### src/rtl/id_decode_stage_pkg.sv
// Shared definitions for the ID stage: sizes, instruction field positions,
// opcode/funct constants and ALU operation codes.
package id_decode_stage_pkg;

    localparam int DSIZE = 32;
    localparam int ASIZE = 5;
    localparam int ISIZE = 32;

    // Instruction field bit positions
    localparam int OP_HI    = 31;
    localparam int OP_LO    = 26;
    localparam int RS_LO    = 21;
    localparam int RT_LO    = 16;
    localparam int RD_LO    = 11;
    localparam int FUNCT_HI = 5;
    localparam int IMM_HI   = 15;

    typedef enum logic [5:0] {
        OP_RTYPE = 6'h00,
        OP_ADDI  = 6'h08,
        OP_SLTI  = 6'h0A,
        OP_ANDI  = 6'h0C,
        OP_ORI   = 6'h0D,
        OP_XORI  = 6'h0E
    } opcode_t;

    typedef enum logic [5:0] {
        F_SLL = 6'h00,
        F_SRL = 6'h02,
        F_ADD = 6'h20,
        F_SUB = 6'h22,
        F_AND = 6'h24,
        F_OR  = 6'h25,
        F_XOR = 6'h26,
        F_SLT = 6'h2A
    } funct_t;

    typedef enum logic [2:0] {
        ALU_ADD = 3'd0,
        ALU_SUB = 3'd1,
        ALU_AND = 3'd2,
        ALU_OR  = 3'd3,
        ALU_XOR = 3'd4,
        ALU_SLT = 3'd5,
        ALU_SLL = 3'd6,
        ALU_SRL = 3'd7
    } alu_op_t;

endpackage

### src/rtl/id_decode_stage_reg_file.sv
// 2R1W architectural register file.
//   clk, rst        : clock, synchronous active-high reset (clears all entries)
//   raddr1/raddr2   : asynchronous read addresses -> rdata1/rdata2
//   wen/waddr/wdata : synchronous write port (posedge clk)
// r0 always reads 0 and ignores writes. A write in flight this cycle is
// forwarded to a matching read port (write-through bypass).
module reg_file
    import id_decode_stage_pkg::*;
#(
    parameter int DSIZE = id_decode_stage_pkg::DSIZE,
    parameter int ASIZE = id_decode_stage_pkg::ASIZE
) (
    input  logic             clk,
    input  logic             rst,
    input  logic [ASIZE-1:0] raddr1,
    input  logic [ASIZE-1:0] raddr2,
    output logic [DSIZE-1:0] rdata1,
    output logic [DSIZE-1:0] rdata2,
    input  logic             wen,
    input  logic [ASIZE-1:0] waddr,
    input  logic [DSIZE-1:0] wdata
);

    logic [DSIZE-1:0] mem [2**ASIZE];

    always_ff @(posedge clk) begin
        if (rst) begin
            for (int unsigned i = 0; i < 2**ASIZE; i++) begin
                mem[i] <= '0;
            end
        end else if (wen && (waddr != '0)) begin
            mem[waddr] <= wdata;
        end
    end

    always_comb begin
        rdata1 = mem[raddr1];
        rdata2 = mem[raddr2];
        if (wen && (waddr == raddr1)) rdata1 = wdata;
        if (wen && (waddr == raddr2)) rdata2 = wdata;
        if (raddr1 == '0) rdata1 = '0;
        if (raddr2 == '0) rdata2 = '0;
    end

endmodule

### src/rtl/id_decode_stage.sv
// Instruction-decode stage of the IF/ID/EXE/WB pipeline.
//   clk, rst                  : clock, synchronous active-high reset
//   instr, instr_valid        : instruction from the IF/ID register
//   wb_wen/wb_waddr/wb_wdata  : register-file write from WB
//   aluop_cntrl, alusrc_cntrl : ALU control for EXE
//   rdata1, rdata2, sign_ex   : operands (rs, rt, sign-extended imm)
//   waddr, wen_cntrl          : destination and write enable (0 = bubble)
//   stall                     : hold PC and IF/ID this cycle
// Tracks the destination of the instruction in EXE and stalls one cycle on a
// read-after-write dependence; the following cycle the value comes from WB
// through the register-file bypass.
module id_decode_stage
    import id_decode_stage_pkg::*;
#(
    parameter int DSIZE = id_decode_stage_pkg::DSIZE,
    parameter int ASIZE = id_decode_stage_pkg::ASIZE,
    parameter int ISIZE = id_decode_stage_pkg::ISIZE
) (
    input  logic             clk,
    input  logic             rst,
    input  logic [ISIZE-1:0] instr,
    input  logic             instr_valid,
    input  logic             wb_wen,
    input  logic [ASIZE-1:0] wb_waddr,
    input  logic [DSIZE-1:0] wb_wdata,
    output logic [2:0]       aluop_cntrl,
    output logic             alusrc_cntrl,
    output logic [DSIZE-1:0] rdata1,
    output logic [DSIZE-1:0] rdata2,
    output logic [DSIZE-1:0] sign_ex,
    output logic [ASIZE-1:0] waddr,
    output logic             wen_cntrl,
    output logic             stall
);

    logic [5:0]       opcode;
    logic [5:0]       funct;
    logic [ASIZE-1:0] rs, rt, rd;
    logic [15:0]      imm;
    logic             unused_shamt;

    assign opcode       = instr[OP_HI:OP_LO];
    assign funct        = instr[FUNCT_HI:0];
    assign rs           = instr[RS_LO +: ASIZE];
    assign rt           = instr[RT_LO +: ASIZE];
    assign rd           = instr[RD_LO +: ASIZE];
    assign imm          = instr[IMM_HI:0];
    assign unused_shamt = ^instr[10:6];

    logic [DSIZE-1:0] rf_rdata1, rf_rdata2;

    reg_file #(.DSIZE(DSIZE), .ASIZE(ASIZE)) u_reg_file (
        .clk    (clk),
        .rst    (rst),
        .raddr1 (rs),
        .raddr2 (rt),
        .rdata1 (rf_rdata1),
        .rdata2 (rf_rdata2),
        .wen    (wb_wen),
        .waddr  (wb_waddr),
        .wdata  (wb_wdata)
    );

    logic [ASIZE-1:0] ex_waddr;
    logic             ex_wen;

    alu_op_t          dec_aluop;
    logic             dec_alusrc;
    logic [ASIZE-1:0] dec_waddr;
    logic             dec_legal;
    logic             hazard;
    logic             issue;

    always_comb begin
        dec_aluop  = ALU_ADD;
        dec_alusrc = 1'b0;
        dec_waddr  = rt;
        dec_legal  = 1'b1;
        case (opcode)
            OP_RTYPE: begin
                dec_waddr = rd;
                case (funct)
                    F_ADD:   dec_aluop = ALU_ADD;
                    F_SUB:   dec_aluop = ALU_SUB;
                    F_AND:   dec_aluop = ALU_AND;
                    F_OR:    dec_aluop = ALU_OR;
                    F_XOR:   dec_aluop = ALU_XOR;
                    F_SLT:   dec_aluop = ALU_SLT;
                    F_SLL:   dec_aluop = ALU_SLL;
                    F_SRL:   dec_aluop = ALU_SRL;
                    default: dec_legal = 1'b0;
                endcase
            end
            OP_ADDI: begin dec_aluop = ALU_ADD; dec_alusrc = 1'b1; end
            OP_ANDI: begin dec_aluop = ALU_AND; dec_alusrc = 1'b1; end
            OP_ORI:  begin dec_aluop = ALU_OR;  dec_alusrc = 1'b1; end
            OP_XORI: begin dec_aluop = ALU_XOR; dec_alusrc = 1'b1; end
            OP_SLTI: begin dec_aluop = ALU_SLT; dec_alusrc = 1'b1; end
            default: dec_legal = 1'b0;
        endcase
    end

    // rt is only a source operand for R-type; I-type rt is the destination.
    assign hazard = !rst && instr_valid && ex_wen && (ex_waddr != '0) &&
                    ((ex_waddr == rs) || ((opcode == OP_RTYPE) && (ex_waddr == rt)));
    assign issue  = !rst && instr_valid && !hazard && dec_legal;

    always_comb begin
        aluop_cntrl  = ALU_ADD;
        alusrc_cntrl = 1'b0;
        rdata1       = '0;
        rdata2       = '0;
        sign_ex      = '0;
        waddr        = '0;
        wen_cntrl    = 1'b0;
        stall        = hazard;
        if (issue) begin
            aluop_cntrl  = dec_aluop;
            alusrc_cntrl = dec_alusrc;
            rdata1       = rf_rdata1;
            rdata2       = rf_rdata2;
            sign_ex      = {{(DSIZE-16){imm[15]}}, imm};
            waddr        = dec_waddr;
            wen_cntrl    = 1'b1;
        end
    end

    always_ff @(posedge clk) begin
        if (rst) begin
            ex_waddr <= '0;
            ex_wen   <= 1'b0;
        end else begin
            ex_waddr <= waddr;
            ex_wen   <= wen_cntrl;
        end
    end

endmodule
### config.mk
export PLATFORM = asap7
export DESIGN_NAME = id_decode_stage
export DESIGN_NICKNAME = d
export VERILOG_FILES = /design/src/rtl/id_decode_stage_pkg.sv /design/src/rtl/id_decode_stage_reg_file.sv /design/src/rtl/id_decode_stage.sv
export SDC_FILE = /design/constraint.sdc
export NUM_CORES = 2
export LEC_CHECK = 0
export BUFFER_PORTS_ARGS = -buffer_cell BUFx4_ASAP7_75t_R
export CORE_MARGIN = 1
export CORE_UTILIZATION = 42
export CORNER = TC
export CTS_CLUSTER_DIAMETER = 50
export CTS_CLUSTER_SIZE = 40
export DETAILED_ROUTE_END_ITERATION = 7
export PLACE_DENSITY = 0.62
export SETUP_SLACK_MARGIN = 20.0
export SYNTH_ARGS = -nofsm -noshare
export SYNTH_HDL_FRONTEND = slang
export SYNTH_SLANG_ARGS = --single-unit
### constraint.sdc
# times in ps, capacitances in fF
create_clock -name clk -period 420 [get_ports clk]
set_input_delay 21 -clock clk [delete_from_list [all_inputs] [get_ports clk]]
set_output_delay 21 -clock clk [all_outputs]
set_load 5 [all_outputs]
### asap7_excerpts/config.mk
# Excerpt of asap7/config.mk
# The design's config.mk overrides what is set with ?=.
export DONT_USE_CELLS          = *x1p*_ASAP7* *xp*_ASAP7*
export DONT_USE_CELLS          += SDF* ICG*
export IO_PLACER_H             ?= M4
export IO_PLACER_V             ?= M5
export MIN_ROUTING_LAYER       ?= M2
export MIN_CLK_ROUTING_LAYER   ?= M4
export MAX_ROUTING_LAYER       ?= M7
### asap7_excerpts/tech.lef
# Excerpt of asap7/lef/asap7_tech_1x_201209.lef
LAYER M2
  TYPE ROUTING ;
  DIRECTION HORIZONTAL ;
  WIDTH 0.018 ;
  PITCH 0.045 0.036 ;
END M2
LAYER M3
  TYPE ROUTING ;
  DIRECTION VERTICAL ;
  PITCH 0.036 ;
  WIDTH 0.018 ;
END M3
LAYER M4
  TYPE ROUTING ;
  DIRECTION HORIZONTAL ;
  PITCH 0.048 ;
  WIDTH 0.024 ;
END M4
LAYER M5
  TYPE ROUTING ;
  DIRECTION VERTICAL ;
  PITCH 0.048 ;
  WIDTH 0.024 ;
END M5
LAYER M6
  TYPE ROUTING ;
  DIRECTION HORIZONTAL ;
  PITCH 0.064 ;
  WIDTH 0.032 ;
END M6
LAYER M7
  TYPE ROUTING ;
  DIRECTION VERTICAL ;
  PITCH 0.064 ;
  WIDTH 0.032 ;
  TYPE ROUTING ;
  DIRECTION VERTICAL ;
END M7
# Excerpt of asap7/lef/asap7sc7p5t_28_R_1x_220121a.lef
SITE asap7sc7p5t
  CLASS CORE ;
  SIZE 0.054 BY 0.270 ;
END asap7sc7p5t
### asap7_excerpts/setRC.tcl
# Excerpt of asap7/setRC.tcl
# Resistance in kohm and capacitance in fF, per um of wire. Final timing uses extracted values instead.
set_layer_rc -layer M2 -resistance 4.62311E-02 -capacitance 1.84542E-01
set_layer_rc -layer M3 -resistance 3.63251E-02 -capacitance 1.53955E-01
set_layer_rc -layer M4 -resistance 2.03083E-02 -capacitance 1.89434E-01
set_layer_rc -layer M5 -resistance 1.93005E-02 -capacitance 1.71593E-01
set_layer_rc -layer M6 -resistance 1.18619E-02 -capacitance 1.76146E-01
set_layer_rc -layer M7 -resistance 1.25311E-02 -capacitance 1.47030E-01
set_wire_rc -signal -resistance 3.23151E-02 -capacitance 1.73323E-01
set_wire_rc -clock -resistance 5.13971E-02 -capacitance 1.44549E-01
### asap7_excerpts/cells.lib
/* An excerpt, not the whole library; the values are those that the flow read. It holds, for a
   selection of cell families, the type with the most instances after synthesis. It also covers part
   of the worst setup path after layout. Delay tables are given for some arcs of that path, cut to
   the rows and columns near its slews and loads. Of an arc's conditions, only those that set its
   delay on the path are kept. Units and nominal conditions, the same in each file, are given once.
   Other cells, attributes and tables are omitted. */
/* asap7/lib/NLDM/asap7sc7p5t_INVBUF_RVT_TT_nldm_220122.lib.gz */
library (asap7sc7p5t_INVBUF_RVT_TT_nldm_211120) {
  delay_model : table_lookup;
  capacitive_load_unit (1,ff);
  leakage_power_unit : "1pW";
  time_unit : "1ps";
  voltage_unit : "1V";
  nom_temperature : 25;
  nom_voltage : 0.7;
  operating_conditions (PVT_0P7V_25C) {
    process : 1;
    temperature : 25;
    voltage : 0.7;
  }
  lu_table_template (delay_template_7x7_x1) {
    variable_1 : input_net_transition;
    variable_2 : total_output_net_capacitance;
  }
  cell (BUFx2_ASAP7_75t_R) {
    area : 0.0729;
    leakage_power () {
      value : 136.426;
    }
    pin (Y) {
      direction : output;
      function : "A";
    }
    pin (A) {
      direction : input;
      capacitance : 0.534279;
    }
  }
  cell (BUFx6f_ASAP7_75t_R) {
    area : 0.1458;
    pin (Y) {
      direction : output;
      function : "A";
      timing () {
        related_pin : "A";
        timing_sense : positive_unate;
        timing_type : combinational;
        cell_fall (delay_template_7x7_x1) {
          index_1 ("20, 40");
          index_2 ("2.88, 5.76");
          values ( \
            "21.2604, 23.4789", \
            "27.2737, 29.6023" \
          );
        }
      }
    }
    pin (A) {
      direction : input;
      capacitance : 1.20287;
    }
  }
}
/* asap7/lib/NLDM/asap7sc7p5t_OA_RVT_TT_nldm_211120.lib.gz */
library (asap7sc7p5t_OA_RVT_TT_nldm_211120) {
  lu_table_template (delay_template_7x7_x1) {
    variable_1 : input_net_transition;
    variable_2 : total_output_net_capacitance;
  }
  cell (OA21x2_ASAP7_75t_R) {
    area : 0.10206;
    leakage_power () {
      value : 177.822;
    }
    pin (Y) {
      direction : output;
      function : "(A1 * B) + (A2 * B)";
    }
    pin (A1) {
      direction : input;
      capacitance : 0.554684;
    }
    pin (A2) {
      direction : input;
      capacitance : 0.584891;
    }
    pin (B) {
      direction : input;
      capacitance : 0.572654;
    }
  }
  cell (OA31x2_ASAP7_75t_R) {
    area : 0.2187;
    pin (Y) {
      direction : output;
      function : "(A1 * B1) + (A2 * B1) + (A3 * B1)";
      timing () {
        related_pin : "B1";
        timing_sense : positive_unate;
        timing_type : combinational;
        when : "(A1 * !A2 * !A3)";
        cell_fall (delay_template_7x7_x1) {
          index_1 ("10, 20, 40");
          index_2 ("1.44, 2.88, 5.76");
          values ( \
            "28.1482, 32.2877, 38.7167", \
            "31.9345, 36.0596, 42.4927", \
            "39.3241, 43.4521, 49.8757" \
          );
        }
      }
    }
    pin (A1) {
      direction : input;
      capacitance : 0.881756;
    }
    pin (A2) {
      direction : input;
      capacitance : 0.886317;
    }
    pin (A3) {
      direction : input;
      capacitance : 1.06364;
    }
    pin (B1) {
      direction : input;
      capacitance : 0.5018;
    }
  }
}
/* asap7/lib/NLDM/asap7sc7p5t_SEQ_RVT_TT_nldm_220123.lib */
library (asap7sc7p5t_SEQ_RVT_TT_nldm_220123) {
  lu_table_template (delay_template_7x7) {
    variable_1 : input_net_transition;
    variable_2 : total_output_net_capacitance;
  }
  cell (DFFHQNx1_ASAP7_75t_R) {
    area : 0.2916;
    leakage_power () {
      value : 229.737;
    }
    pin (QN) {
      direction : output;
      function : "IQN";
      timing () {
        related_pin : "CLK";
        timing_sense : non_unate;
        timing_type : rising_edge;
        cell_rise (delay_template_7x7) {
          index_1 ("10, 20, 40");
          index_2 ("0.72, 1.44, 2.88");
          values ( \
            "48.6113, 53.4897, 61.4278", \
            "51.8696, 56.7494, 64.6866", \
            "57.2704, 62.1524, 70.0953" \
          );
        }
      }
    }
    pin (CLK) {
      direction : input;
      capacitance : 0.474736;
    }
    pin (D) {
      direction : input;
      capacitance : 0.558822;
    }
    ff (IQN,IQNN) {
      clocked_on : "CLK";
      next_state : "!D";
    }
  }
}
/* asap7/lib/NLDM/asap7sc7p5t_SIMPLE_RVT_TT_nldm_211120.lib.gz */
library (asap7sc7p5t_SIMPLE_RVT_TT_nldm_211120) {
  lu_table_template (delay_template_7x7_x1) {
    variable_1 : input_net_transition;
    variable_2 : total_output_net_capacitance;
  }
  cell (AND3x4_ASAP7_75t_R) {
    area : 0.20412;
    pin (Y) {
      direction : output;
      function : "(A * B * C)";
      timing () {
        related_pin : "A";
        timing_sense : positive_unate;
        timing_type : combinational;
        cell_fall (delay_template_7x7_x1) {
          index_1 ("10, 20, 40");
          index_2 ("11.52, 23.04");
          values ( \
            "34.2458, 44.2772", \
            "37.8876, 47.9274", \
            "44.9579, 55.0213" \
          );
        }
      }
    }
    pin (A) {
      direction : input;
      capacitance : 0.994911;
    }
    pin (B) {
      direction : input;
      capacitance : 0.952843;
    }
    pin (C) {
      direction : input;
      capacitance : 0.984791;
    }
  }
  cell (OR5x1_ASAP7_75t_R) {
    area : 0.11664;
    pin (Y) {
      direction : output;
      function : "(A) + (B) + (C) + (D) + (E)";
      timing () {
        related_pin : "C";
        timing_sense : positive_unate;
        timing_type : combinational;
        cell_fall (delay_template_7x7_x1) {
          index_1 ("5, 10");
          index_2 ("0.72, 1.44");
          values ( \
            "43.0348, 47.5751", \
            "44.1317, 48.6544" \
          );
        }
      }
    }
    pin (A) {
      direction : input;
      capacitance : 0.516661;
    }
    pin (B) {
      direction : input;
      capacitance : 0.469667;
    }
    pin (C) {
      direction : input;
      capacitance : 0.468006;
    }
    pin (D) {
      direction : input;
      capacitance : 0.468636;
    }
    pin (E) {
      direction : input;
      capacitance : 0.505944;
    }
  }
  cell (XNOR2x2_ASAP7_75t_R) {
    area : 0.16038;
    pin (Y) {
      direction : output;
      function : "(A * B) + (!A * !B)";
      timing () {
        related_pin : "B";
        timing_sense : negative_unate;
        timing_type : combinational;
        when : "!A";
        cell_fall (delay_template_7x7_x1) {
          index_1 ("20, 40");
          index_2 ("1.44, 2.88, 5.76");
          values ( \
            "38.2382, 41.883, 47.8217", \
            "42.1618, 45.8018, 51.7357" \
          );
        }
      }
    }
    pin (A) {
      direction : input;
      capacitance : 0.972655;
    }
    pin (B) {
      direction : input;
      capacitance : 0.940348;
    }
  }
}
Word-level counts from Yosys, hierarchy flattened --
Memories as Yosys holds them, arrays and structs flattened. Cells that the tools add are included.
Storage, ports and cells: register bits after elaboration 6, RAM bits 1024, output and inout port bits 107, memories kept 1
Memories:
- u_reg_file.mem | depth 32, bits a word 32, rd ports 2, clocked after Yosys merged registers in 0, write ports 32, line id_decode_stage_reg_file.sv:24 | logic [DSIZE-1:0] mem [2**ASIZE];
Operators by class: equal/unequal tests 16, mux-type cells 25, reductions and logical operators 22
Operator list (count):
- 32-bit two-way mux | 8
- 6-bit equality test (second input constant) | 6
- 32-bit OR reduction | 1
- 6-bit by 4-bit equality test with 1-bit output (second input constant) | 5
- 3-bit case mux with 7 select lines | 1
- 5-bit equality test | 4
- 5-bit two-way mux | 3
- 3-bit case mux with 5 select lines | 1
- 6-bit zero test | 2
- 1-bit logical AND | 10
- 5-bit zero test | 2
- 1-bit two-way mux | 10
- 5-bit nonzero test | 2
- 8-bit OR reduction | 1
- 6-bit by 2-bit equality test with 1-bit output (second input constant) | 1
- 5-bit OR reduction | 1
- 3-bit two-way mux | 1
- 1-bit zero test | 2
- 1-bit case mux with 2 select lines | 1
- 1-bit logical OR | 1

Logic depth before layout (Yosys ltp) --
depth after elaboration 9, depth in mapped cells 10

Hierarchy --
From an unflattened synthesis, not the netlist that was laid out.
Second synthesis, totals: cells, all modules 7538, area total of the unflattened synthesis 905.126 µm²
By module, submodules not included:
- reg_file | times used 1, cells each 7329, area each 883.708 µm²
- id_decode_stage | times used 1, cells each 209, area each 21.418 µm²

Worst setup path before layout --
Ideal clock, no wire load.
path kind register to output, from register ex_waddr[4], to output sign_ex[16], arrival 338.7 ps, required time 399.0 ps, path slack 60.3 ps, stages on the path, launching flop included 8, cell sequence DFFHQNx1 -> XNOR2x2 -> OR5x1 -> OA31x2 -> OA211x2 -> BUFx3 -> AND3x1 -> BUFx2
On the way: cells in the longest elaborated chain, start to end 8, elaborated cells on any way between the ends 11, classes of those cells eq/ne (2); mux (1); reduce/logical (8)
RTL lines:
- start, declared | line id_decode_stage.sv:64 | logic [ASIZE-1:0] ex_waddr;
- start signal, assigned | line id_decode_stage.sv:133 | ex_waddr <= waddr;
- 5-bit equality test | line id_decode_stage.sv:105 | ((ex_waddr == rs) || ((opcode == OP_RTYPE) && (ex_waddr == rt)));
- 1-bit logical AND | line id_decode_stage.sv:105
- 1-bit logical OR | line id_decode_stage.sv:105
- 1-bit logical AND (*) | line id_decode_stage.sv:104 | assign hazard = !rst && instr_valid && ex_wen && (ex_waddr != '0) &&
- 1-bit zero test (*) | line id_decode_stage.sv:106 | assign issue = !rst && instr_valid && !hazard && dec_legal;
- 1-bit logical AND (*) (2 in a row) | line id_decode_stage.sv:106
- 32-bit two-way mux (*) | line id_decode_stage.sv:117 | if (issue) begin
- end, declared | line id_decode_stage.sv:30 | output logic [DSIZE-1:0] sign_ex,
Every way passes the cells marked *; elsewhere a longest branch is shown, timed or not.

Final worst setup path --
from register ex_waddr[4], to output rdata1[27]
On the way: cells in the longest elaborated chain, start to end 8, elaborated cells on any way between the ends 11, classes of those cells eq/ne (2); mux (1); reduce/logical (8)
RTL lines:
- 5-bit equality test | line id_decode_stage.sv:105
- 1-bit logical AND | line id_decode_stage.sv:105
- 1-bit logical OR | line id_decode_stage.sv:105
- 1-bit logical AND (*) | line id_decode_stage.sv:104
- 1-bit zero test (*) | line id_decode_stage.sv:106
- 1-bit logical AND (*) (2 in a row) | line id_decode_stage.sv:106
- 32-bit two-way mux (*) | line id_decode_stage.sv:117
- end, declared | line id_decode_stage.sv:28 | output logic [DSIZE-1:0] rdata1,
Marked as above.

Use of the excerpt's cells after synthesis --
Cells by type:
- DFFHQNx1 | count 998, total area 291.017 µm²
- OA21x2 | count 984, total area 100.427 µm²
- BUFx2 | count 786, total area 57.299 µm²
- BUFx6f | count 10, total area 1.458 µm²
- XNOR2x2 | count 7, total area 1.123 µm²
- OR5x1 | count 2, total area 0.233 µm²
- OA31x2 | count 1, total area 0.219 µm²
- types not in the excerpt (35) | count 4623, total area 442.634 µm²
- total | count 7411, total area 894.410 µm²

Cell delays on the worst setup path of the routed design --
Extracted parasitics: loads include the wires, and delays are computed at the effective capacitance, not at the whole load.
Start of the path: path kind register to output, clock arrival at the launching flip-flop 93.6 ps
Arcs:
- DFFHQNx1 | pins CLK->QN, edges rise->rise, input wire delay 0.0 ps, input slew 24.0 ps, output load 1.85 fF, cell delay 60.0 ps, output arrival 153.6 ps
- XNOR2x2 | pins B->Y, edges rise->fall, input wire delay 0.1 ps, input slew 28.5 ps, output load 0.82 fF, cell delay 38.3 ps, output arrival 192.1 ps
- OR5x1 | pins C->Y, edges fall->fall, input wire delay 0.1 ps, input slew 9.7 ps, output load 0.55 fF, cell delay 43.0 ps, output arrival 235.1 ps
- OA31x2 | pins B1->Y, edges fall->fall, input wire delay 0.0 ps, input slew 14.5 ps, output load 1.40 fF, cell delay 29.7 ps, output arrival 264.9 ps
- OA211x2 | pins A2->Y, edges fall->fall, input wire delay 0.1 ps, input slew 13.1 ps, output load 3.07 fF, cell delay 38.1 ps, output arrival 303.1 ps
- AND3x4 | pins A->Y, edges fall->fall, input wire delay 0.3 ps, input slew 21.7 ps, output load 19.29 fF, cell delay 37.7 ps, output arrival 341.1 ps
- BUFx12f | pins A->Y, edges fall->fall, input wire delay 15.6 ps, input slew 65.6 ps, output load 7.11 fF, cell delay 33.0 ps, output arrival 389.7 ps
- OA211x2 | pins B->Y, edges fall->fall, input wire delay 0.4 ps, input slew 12.2 ps, output load 4.24 fF, cell delay 43.8 ps, output arrival 433.9 ps
- BUFx6f | pins A->Y, edges fall->fall, input wire delay 2.1 ps, input slew 27.6 ps, output load 5.51 fF, cell delay 25.3 ps, output arrival 461.3 ps
End of the path: arrival 462.0 ps, required time 399.0 ps, path slack -63.0 ps

==> run_results.csv <==
group,metric,value,unit
floorplan,initial_core_util,42.3,%
route,wl_m2,10200,um
timing,finClkSkew,0.645,ps
finish,fin_util,43.7,%
timing,fin_ws,-63.0,ps
power,p_per_area,5970,nW/um2
power,vdd_drop_max,4.13,mV
cts,clk_latency,94,ps
setup_path,critical_path_arrival,462,ps
grt,grt-ovfl-total,0,
placed_design,placed_cells,7455,
setup_path,worst_setup_path_end_kind,"primary output",
grt,grt_max_degree,123,
floorplan,rows,170,
logic_synthesis,mappedNetlistArea,894,um2
placed_design,hpwlAfterDp,18800,um
placed_design,portBuffers,179,
route,wire_per_inst,3.91,um
route,num_vias,74068,
timing,fmax,2.07,GHz
timing,hold_ws,13.3,ps
setup_path,worstSetupPathType,"reg -> out",
route,m4_length,4230,um
timing,slew_violations,57,
route,viasPerCell,9.73,
grt,track_usage,14.7,%
logic_synthesis,syn_nets,7484,
floorplan,core_area,2120,um2
logic_synthesis,synth_cell_types,42,
setup_path,crit_chain,"XNOR2x2 > OR5x1 > OA31x2 > OA211x2 > AND3x4 > BUFx12f > OA211x2 > BUFx6f",
logic_synthesis,yosysSeqAreaShare,32.5,%
finish,area_growth,3.53,%
route,first_pass_iters,4,
finish,finish.instance_area,926,um2
grt,grt_pass1_wl,41100,um
route,wl_m3,14500,um
power,power_switching,1.55,mW
setup_path,start_kind,"flip-flop",
power,clkPwrFrac,28.6,%
finish,fin_nets,7263,
cts,clk_pin_slew_worst_paths,31,ps
logic_synthesis,synth_seq_cells,998,
timing,min_period,483,ps
logic_synthesis,yosys_warnings,1,
cts,cts_buffer_depth,3,
finish,fin_cells,7616,
setup_path,cp_top_family,"compound AO/OA/AOI/OAI gates",
power,seqPwrFrac,52.1,%
timing,rsz0062_at_grt,"yes",
finish,fillers,10446,
floorplan,die_x,48.1,um
outcome,violations,"slew limit, setup timing",
power,p_leak,954,nW
route,top_layer,"M6",
power,combPwrFrac,19.3,%
floorplan,ios,180,
timing,post-route-period-util,115,%
finish,drive_above_1_share,38.4,%
setup_path,crit_top_cell,"OA211x2",
logic_synthesis,avgSynthCellArea,0.121,um2
route,drt-initial-drc-count,1871,
floorplan,die_y,48.1,um
placed_design,placed_area,897,um2
setup_path,worst_ep_required_time,399,ps
logic_synthesis,yosys.area.top_type,"DFFHQNx1",
logic_synthesis,async_reset_ff_share,0,%
grt,grt_pass1_vias,60983,
finish,final_common_cell,"DFFHQNx1",
logic_synthesis,synth_top_area_share,32.5,%
setup_path,cp_max_fo,8,
finish,layout_common_cells,"DFFHQNx1 (998), OA21x2 (984), OAI21x1 (712), OA211x2 (649), NAND2x1 (635)",
power,internal_power,3.97,mW
cts,cts_buffers,28,
timing,hold_viol,0,
floorplan,dieArea,2320,um2
placed_design,globalplace.congestion,0.604,
hold_path,hold_class,"in -> reg",
timing,slew_headroom,-5.39,%
job,max_cap_viol_count,0,
setup_path,cp_slowest_stage_delay,60,ps
finish,n_antenna_cell,0,
cts,clock-root-buffer,"BUFx16f",
route,antenna_left,0,
logic_synthesis,synthCells,7411,
placed_design,dp_slack,6.74,ps
cts,cts_max_level,1,
outcome,outcome,"finished with violations",
timing,setup_viol,106,
cts,cts_tree,"done",
setup_path,slowest_stage,"DFFHQNx1",
logic_synthesis,synth_area_leaders,"DFFHQNx1 (33%), OA21x2 (11%), OAI21x1 (9.3%), OA211x2 (8.5%), BUFx2 (6.4%)",
power,p_sw_share,28.1,%
route,drc,0,
route,wirelength,29800,um
cts,clock_sinks,998,
timing,worst_slew_pin_slew,337,ps
logic_synthesis,yosys_most_used_dff,"DFFHQNx1",
setup_path,path_buf_inv,2,
cell type report:
type	instances	area [um2]	area share, %
sequential	998	291	31.4
timing repair buffer	627	72.0	7.78
multi-input combinational	4992	514	55.5
tap	426	12.4	1.34
clock buffer	30	12.5	1.34
inverter	543	24.1	2.60
power groups by stage:
stage	clock (mW)	combinational [mW]	sequential [mW]
6_report	1.58	1.07	2.88
2_1_floorplan	0	0.812	3.00
4_1_cts	1.57	1.04	2.88
5_1_grt	1.64	1.09	2.88
3_3_place_gp	0	1.01	3.00
3_5_place_dp	0	1.01	3.00
synth_stat cells, types with 2 or more instances:
master / instances
DFFHQNx1: 998
OR5x1: 2
AO33x2: 20
BUFx3: 80
AO21x1: 530
BUFx2: 786
XOR2x2: 4
INVx1: 538
AND3x1: 58
AND2x2: 376
OA21x2: 984
BUFx4f: 3
AND4x1: 11
NAND2x1: 635
AOI221x1: 12
AO22x1: 117
XNOR2x2: 7
AOI22x1: 50
OA211x2: 649
OR3x1: 405
NOR2x1: 17
XNOR2x1: 3
AO221x1: 32
OAI21x1: 712
INVx2: 5
AO32x1: 197
AOI21x1: 35
OR2x2: 44
BUFx6f: 10
AND5x1: 21
OR4x1: 59
tightest hold or removal path: stages:
cell and delay (ps):
BUFx2 16, BUFx2 20, BUFx4 39, OA21x2 31
final timing paths:
kind / start / to / slack [ps] / depth (start not counted)
min: wb_wdata[15] / u_reg_file.mem[27][15]$_SDFFCE_PN0P_ / 13 / 4
max reg2reg: ex_waddr[4]$_SDFF_PP0_ / ex_waddr[1]$_SDFF_PP0_ / 77 / 11
max: ex_waddr[4]$_SDFF_PP0_ / rdata1[27] / -63 / 8
min reg2reg: u_reg_file.mem[1][8]$_SDFFCE_PN0P_ / u_reg_file.mem[1][8]$_SDFFCE_PN0P_ / 66 / 2
layer usage:
| layer | GRT usage (%) | vias up |
|---|---|---|
| M1 | - | 25746 |
| M2 | 34.0 | 41477 |
| M3 | 30.4 | 6230 |
| M4 | 4.09 | 594 |
| M5 | 2.66 | 21 |
| M6 | 0.0265 | 0 |
| M7 | 0 | - |
cells by family after synthesis:
family	after synthesis	share of synthesized area (%)
compound gates	3341	40.9
simple gates	1634	16.2
buf+inv	1424	10.1
flops	998	32.5
xor+xnor	14	0.256
per-stage QoR:
| stage | power [mW] | TNS (ps) |
|---|---|---|
| floorplan | 3.81 | 0 |
| detailed placement | 4.01 | 0 |
| CTS | 5.50 | -4955 |
| finish | 5.53 | -3883 |
| global placement | 4.01 | 0 |
| global route | 5.61 | -5334 |
registers in the layout, summed over array words and instances, names as in the netlist:
signal / count
ex_wen: 1
u_reg_file.mem: 992
ex_waddr: 5
timing repair:
action	in CTS	in global routing
resized for setup	148	97
cloned	4	3
setup buffers	8	5
pin swaps	45	27
hold endpoints to repair	936	0
hold buffers	110	0
setup endpoints to repair	106	106
(Power assumes the default switching activity.)
